$ cat config.mk
export PLATFORM = ihp-sg13g2
export DESIGN_NAME = plcp_descrambler
export DESIGN_NICKNAME = d
export VERILOG_FILES = /design/src/rtl/plcp_descrambler.sv
export SDC_FILE = /design/constraint.sdc
export NUM_CORES = 1
export LEC_CHECK = 0
export ABC_AREA = 0
export BUFFER_PORTS_ARGS = -buffer_cell sg13g2_buf_4
export CAP_MARGIN = 20
export CORE_UTILIZATION = 25
export CTS_CLUSTER_DIAMETER = 150
export DETAILED_ROUTE_END_ITERATION = 6
export SLEW_MARGIN = 30
export SYNTH_ARGS = -nofsm -noshare
export SYNTH_HDL_FRONTEND = slang
export SYNTH_SLANG_ARGS = --single-unit
export TNS_END_PERCENT = 1
$ cat constraint.sdc
create_clock -name Clock -period 2 [get_ports Clock]
set_clock_uncertainty 0.05 [all_clocks]
set_input_delay 0.2 -clock Clock [delete_from_list [all_inputs] [get_ports Clock]]
set_output_delay 0.2 -clock Clock [all_outputs]
set_load 0.1 [all_outputs]
$ cat src/rtl/plcp_descrambler.sv
// PLCP DATA-field descrambler for x^7+x^4+1: seeds from SERVICE bits 0..6,
// checks SERVICE bits 7..15 are zero, then emits exactly 8*Length PSDU bits.
module plcp_descrambler #(
    parameter int LEN_WIDTH = 12
) (
    input  logic                 Clock,
    input  logic                 Reset,
    input  logic                 Start,
    input  logic [LEN_WIDTH-1:0] Length,
    input  logic                 InValid,
    input  logic                 Input,
    output logic                 Output,
    output logic                 OutValid,
    output logic                 Done,
    output logic                 ServiceError,
    output logic                 Busy,
    output logic [2:0]           DebugState
);

    // Input is consumed on a rising edge only when InValid=1 (no backpressure);
    // OutValid/Done are single-cycle strobes registered on that same edge.
    localparam int CW = LEN_WIDTH + 3;

    typedef enum logic [2:0] {
        S_IDLE    = 3'd0,
        S_SEED    = 3'd1,
        S_SERVICE = 3'd2,
        S_DATA    = 3'd3,
        S_FLUSH   = 3'd4
    } state_e;

    state_e               state_q;
    logic [6:0]           scr_q;      // scr_q[6] is s7, scr_q[0] is s1
    logic [CW-1:0]        cnt_q;
    logic [LEN_WIDTH-1:0] len_q;
    logic                 out_q;
    logic                 out_valid_q;
    logic                 done_q;
    logic                 svc_err_q;

    logic                 key;
    logic                 plain;
    logic [CW-1:0]        cnt_inc;
    logic [CW-1:0]        data_bits;

    assign key       = scr_q[6] ^ scr_q[3];
    assign plain     = Input ^ key;
    assign cnt_inc   = cnt_q + 1'b1;
    assign data_bits = {len_q, 3'b000};

    always_ff @(posedge Clock or posedge Reset) begin
        if (Reset) begin
            state_q     <= S_IDLE;
            scr_q       <= 7'h7F;
            cnt_q       <= '0;
            len_q       <= '0;
            out_q       <= 1'b0;
            out_valid_q <= 1'b0;
            done_q      <= 1'b0;
            svc_err_q   <= 1'b0;
        end else begin
            out_valid_q <= 1'b0;
            done_q      <= 1'b0;
            if (Start) begin
                // A Start-cycle bit is SERVICE bit 0 of the new frame
                state_q   <= S_SEED;
                len_q     <= Length;
                svc_err_q <= 1'b0;
                if (InValid) begin
                    scr_q <= {scr_q[5:0], Input};
                    cnt_q <= CW'(1);
                end else begin
                    cnt_q <= '0;
                end
            end else if (InValid) begin
                case (state_q)
                    S_SEED: begin
                        scr_q <= {scr_q[5:0], Input};
                        if (cnt_q == CW'(6)) begin
                            cnt_q   <= '0;
                            state_q <= S_SERVICE;
                        end else begin
                            cnt_q <= cnt_inc;
                        end
                    end
                    S_SERVICE: begin
                        scr_q <= {scr_q[5:0], key};
                        if (plain) svc_err_q <= 1'b1;
                        if (cnt_q == CW'(8)) begin
                            cnt_q <= '0;
                            if (len_q == '0) begin
                                state_q <= S_FLUSH;
                                done_q  <= 1'b1;
                            end else begin
                                state_q <= S_DATA;
                            end
                        end else begin
                            cnt_q <= cnt_inc;
                        end
                    end
                    S_DATA: begin
                        scr_q       <= {scr_q[5:0], key};
                        out_q       <= plain;
                        out_valid_q <= 1'b1;
                        if (cnt_inc == data_bits) begin
                            cnt_q   <= '0;
                            done_q  <= 1'b1;
                            state_q <= S_FLUSH;
                        end else begin
                            cnt_q <= cnt_inc;
                        end
                    end
                    default: ;
                endcase
            end
        end
    end

    assign Output       = out_q;
    assign OutValid     = out_valid_q;
    assign Done         = done_q;
    assign ServiceError = svc_err_q;
    assign Busy         = (state_q == S_SEED) || (state_q == S_SERVICE) || (state_q == S_DATA);
    assign DebugState   = state_q;

endmodule

==> key figures <==
Route
  • First DRT Iteration DRCs: 151
  • Routed vias: 2252
  • Drt total wl: 8.630 mm
  • First drt pass iteration count: 4
  • Via/cell ratio: 6.702
  • Post-route ant nets: 0
  • Wire length per cell: 25.68 um
  • DRC: 0

Global routing
  • First-pass GRT wire length: 13.85 mm
  • Total GRT Usage: 4.207%
  • Antenna violations before repair: 0
  • Vias in the first global route: 2228
  • Grt ovf: 0
  • Largest net degree at the start of global routing: 9

Timing
  • Pins over their fanout limit: 0
  • RSZ-0062 raised after global routing: false
  • Setup TNS: 0 ns
  • # setup viols final: 0
  • Worst hold slack: 0.09042 ns
  • Final period util: 88.80%
  • Rel. slew slack: 81.30%
  • Minimum clock period: 1.776 ns
  • Max Clk Rate: 563.1 MHz
  • Final Hold Vio Count: 0
  • Slew Viols, Final: 0
  • Worst slew pin tran: 0.4688 ns

Power and ir drop
  • NetSw: 0.3214 mW
  • Lkg Pwr: 819.7 nW
  • Seq pwr share: 68.8%
  • Clock network power share: 21.0%
  • Power Dens Cells: 345.0 mW/mm^2
  • Share of total power in combinational logic: 10.3%
  • P_int: 1.454 mW
  • Peak VDD IR: 1702 uV
  • Sw frac: 18.09%

Critical path
  • CP max FO: 7
  • Critical path launch point type: register
  • Reg-to-reg slack, setup: 0.22 ns
  • Worst R2R Start: cnt_q[2]$_DFFE_PP0P_
  • Critical path class: reg -> reg
  • Critical path startpoint: cnt_q[2]$_DFFE_PP0P_
  • CP Capture Point: cnt_q[12]$_DFFE_PP0P_
  • Req. time, crit path: 2.06 ns
  • Reg-to-Reg End: cnt_q[12]$_DFFE_PP0P_
  • Worst R2R Path Depth: 10
  • Endpoint class of the critical path: register
  • Critical path data arrival time: 1.83 ns

Clock tree
  • TritonCTS Buffers: 9
  • Clk sink count: 41
  • TritonCTS clock tree: built
  • Clk buf depth: 2
  • Clock latency on the worst-skew pair: 0.23 ns
  • # hold bufs at CTS: 0
  • H-tree level count: 3
  • Reg clk slew, reported paths: 0.04 ns
  • Root Driver: buf_4
  • Post-cts sizing count: 0
  • Post-CTS setup buffers: 0

Place
  • Placed insts: 318
  • Global placer's final weighted congestion: 0.4648
  • HPWL after DPL: 6.620 mm
  • Input/output buffers: 24

Floorplanning
  • IO Pins: 25
  • Die X: 170.8 um
  • Std cell rows: 35
  • Core area: 0.01791 mm^2
  • # Taps: 0
  • Starting density of the core: 25.75%
  • Die Y: 170.8 um
  • Die ar.: 0.02918 mm^2

Synth
  • Share of the synthesized area in the top cell type: 43.55%
  • Syn nets: 300
  • Netlist Area Pre-Place: 0.004612 mm^2
  • Area leader, netlist: dfrbpq_1
  • Synth warnings: 1
  • Synth top area cells: dfrbpq_1 (44%), mux2_1 (9.0%), nand2_1 (3.8%)
  • Synth unique cells: 30
  • Syn avg cell area: 16.30 um^2
  • Register area share after synthesis: 43.55%
  • Post-synthesis cell count: 283
  • Yosys reg bits: 41

Flow run
  • MaxCap Viol Count: 0

Final layout
  • Post-Layout Cell Count: 336
  • Commonest non-fill, non-tap cell in the layout: dfrbpq_1
  • Most frequent cells in the layout: dfrbpq_1 (41), buf_4 (33), buf_1 (28)
  • Share of cells above drive strength 1: 11.31%
  • Diode count: 0
  • Fillers: 1198
  • Area delta synth->final: 11.60%
  • Nets: 348
  • Register area: 0.002009 mm^2
  • Multi-input combinational cell area: 0.002346 mm^2

Outcome
  • Status: completed

Min path
  • Min-delay worst type: in -> reg
==> registers in the layout, indices dropped and copies added (netlist names) <==
name / flops
ServiceError: 1
DebugState: 3
cnt_q: 15
OutValid: 1
scr_q: 7
Output: 1
Done: 1
len_q: 12
==> synthesized netlist by cell type (all sizes together) <==
cell,instances
a21o,12
a21oi,10
a221oi,5
a22oi,9
and2,5
and3,5
and4,2
buf,17
dfrbpq,41
inv,10
mux2,24
nand2,24
nand2b,4
nand3,12
nand3b,7
nand4,7
nor2,23
nor2b,7
nor3,15
nor4,10
o21ai,17
or2,3
or4,3
xnor2,6
xor2,5
==> power by group through the flow <==
stage | Clock, mW | Combinational (mW) | Sequential (mW)
2_1_floorplan | 0 | 0.136 | 1.23
3_3_place_gp | 0 | 0.180 | 1.23
3_5_place_dp | 0 | 0.182 | 1.24
4_1_cts | 0.388 | 0.183 | 1.22
5_1_grt | 0.417 | 0.203 | 1.23
6_report | 0.373 | 0.182 | 1.22
==> metal layers <==
metal	global-route usage [%]	share of wire (%)	wire length [um]	vias to the layer above
Metal1	-	-	-	1152
Metal2	11.34	55	4740	1041
Metal3	6.066	40	3488	59
Metal4	0	4.6	400	0
Metal5	0	0	0	-
==> critical path, cell delays in order (launching register included) <==
cell and delay [ns]:
dfrbpq_1 0.25, buf_1 0.14, nand4_1 0.19, nor4_1 0.24, nor2_1 0.09, a221oi_1 0.18
nand4_1 0.13, buf_2 0.12, buf_2 0.12, a22oi_1 0.10, nor2_1 0.04
==> final cells by class <==
| type | instances | share of cell area (%) |
|---|---|---|
| clock buffers | 9 | 2.538 |
| inverters | 10 | 1.057 |
| repair buffers | 54 | 11.07 |
| multi-input cells | 215 | 45.58 |
| clock inverters | 7 | 0.7402 |
| flip-flops and latches | 41 | 39.02 |
==> cells by family after synthesis <==
group	share of synthesized area (%)
AOI/OAI and AO/OA	12.31
xor gates and xnor gates	3.462
buffers and inverters	5.705
DFF	43.55
muxes	9.481
and+or+nand+nor	25.49
==> stage by stage <==
stage / utilization, % / worst slack, ns / power, mW / cell area [um^2]
2_1_floorplan: - / 0.1454 / 1.367 / 4618
3_3_place_gp: 27.71 / 0.1966 / 1.413 / 4962
3_5_place_dp: 27.71 / 0.1734 / 1.418 / 4962
4_1_cts: 28.65 / 0.1571 / 1.793 / 5131
5_1_grt: 28.74 / 0.04927 / 1.848 / 5147
6_report: 28.74 / 0.2240 / 1.776 / 5147
==> worst min path at each step <==
| stage | start | to | slack [ns] | depth (start not counted) |
|---|---|---|---|---|
| 6_report | Length[3] | len_q[3]$_DFFE_PP0P_ | 0.09 | 3 |
| 5_1_grt | Length[0] | len_q[0]$_DFFE_PP0P_ | 0.08 | 2 |
| 4_1_cts | Length[3] | len_q[3]$_DFFE_PP0P_ | 0.08 | 3 |
| 3_5_place_dp | ServiceError$_DFFE_PP0P_ | ServiceError$_DFFE_PP0P_ | 0.24 | 2 |
| 3_3_place_gp | ServiceError$_DFFE_PP0P_ | ServiceError$_DFFE_PP0P_ | 0.24 | 2 |
| 2_1_floorplan | InValid | Done$_DFF_PP0_ | 0.25 | 1 |
Power figures use the tool's default switching activity.
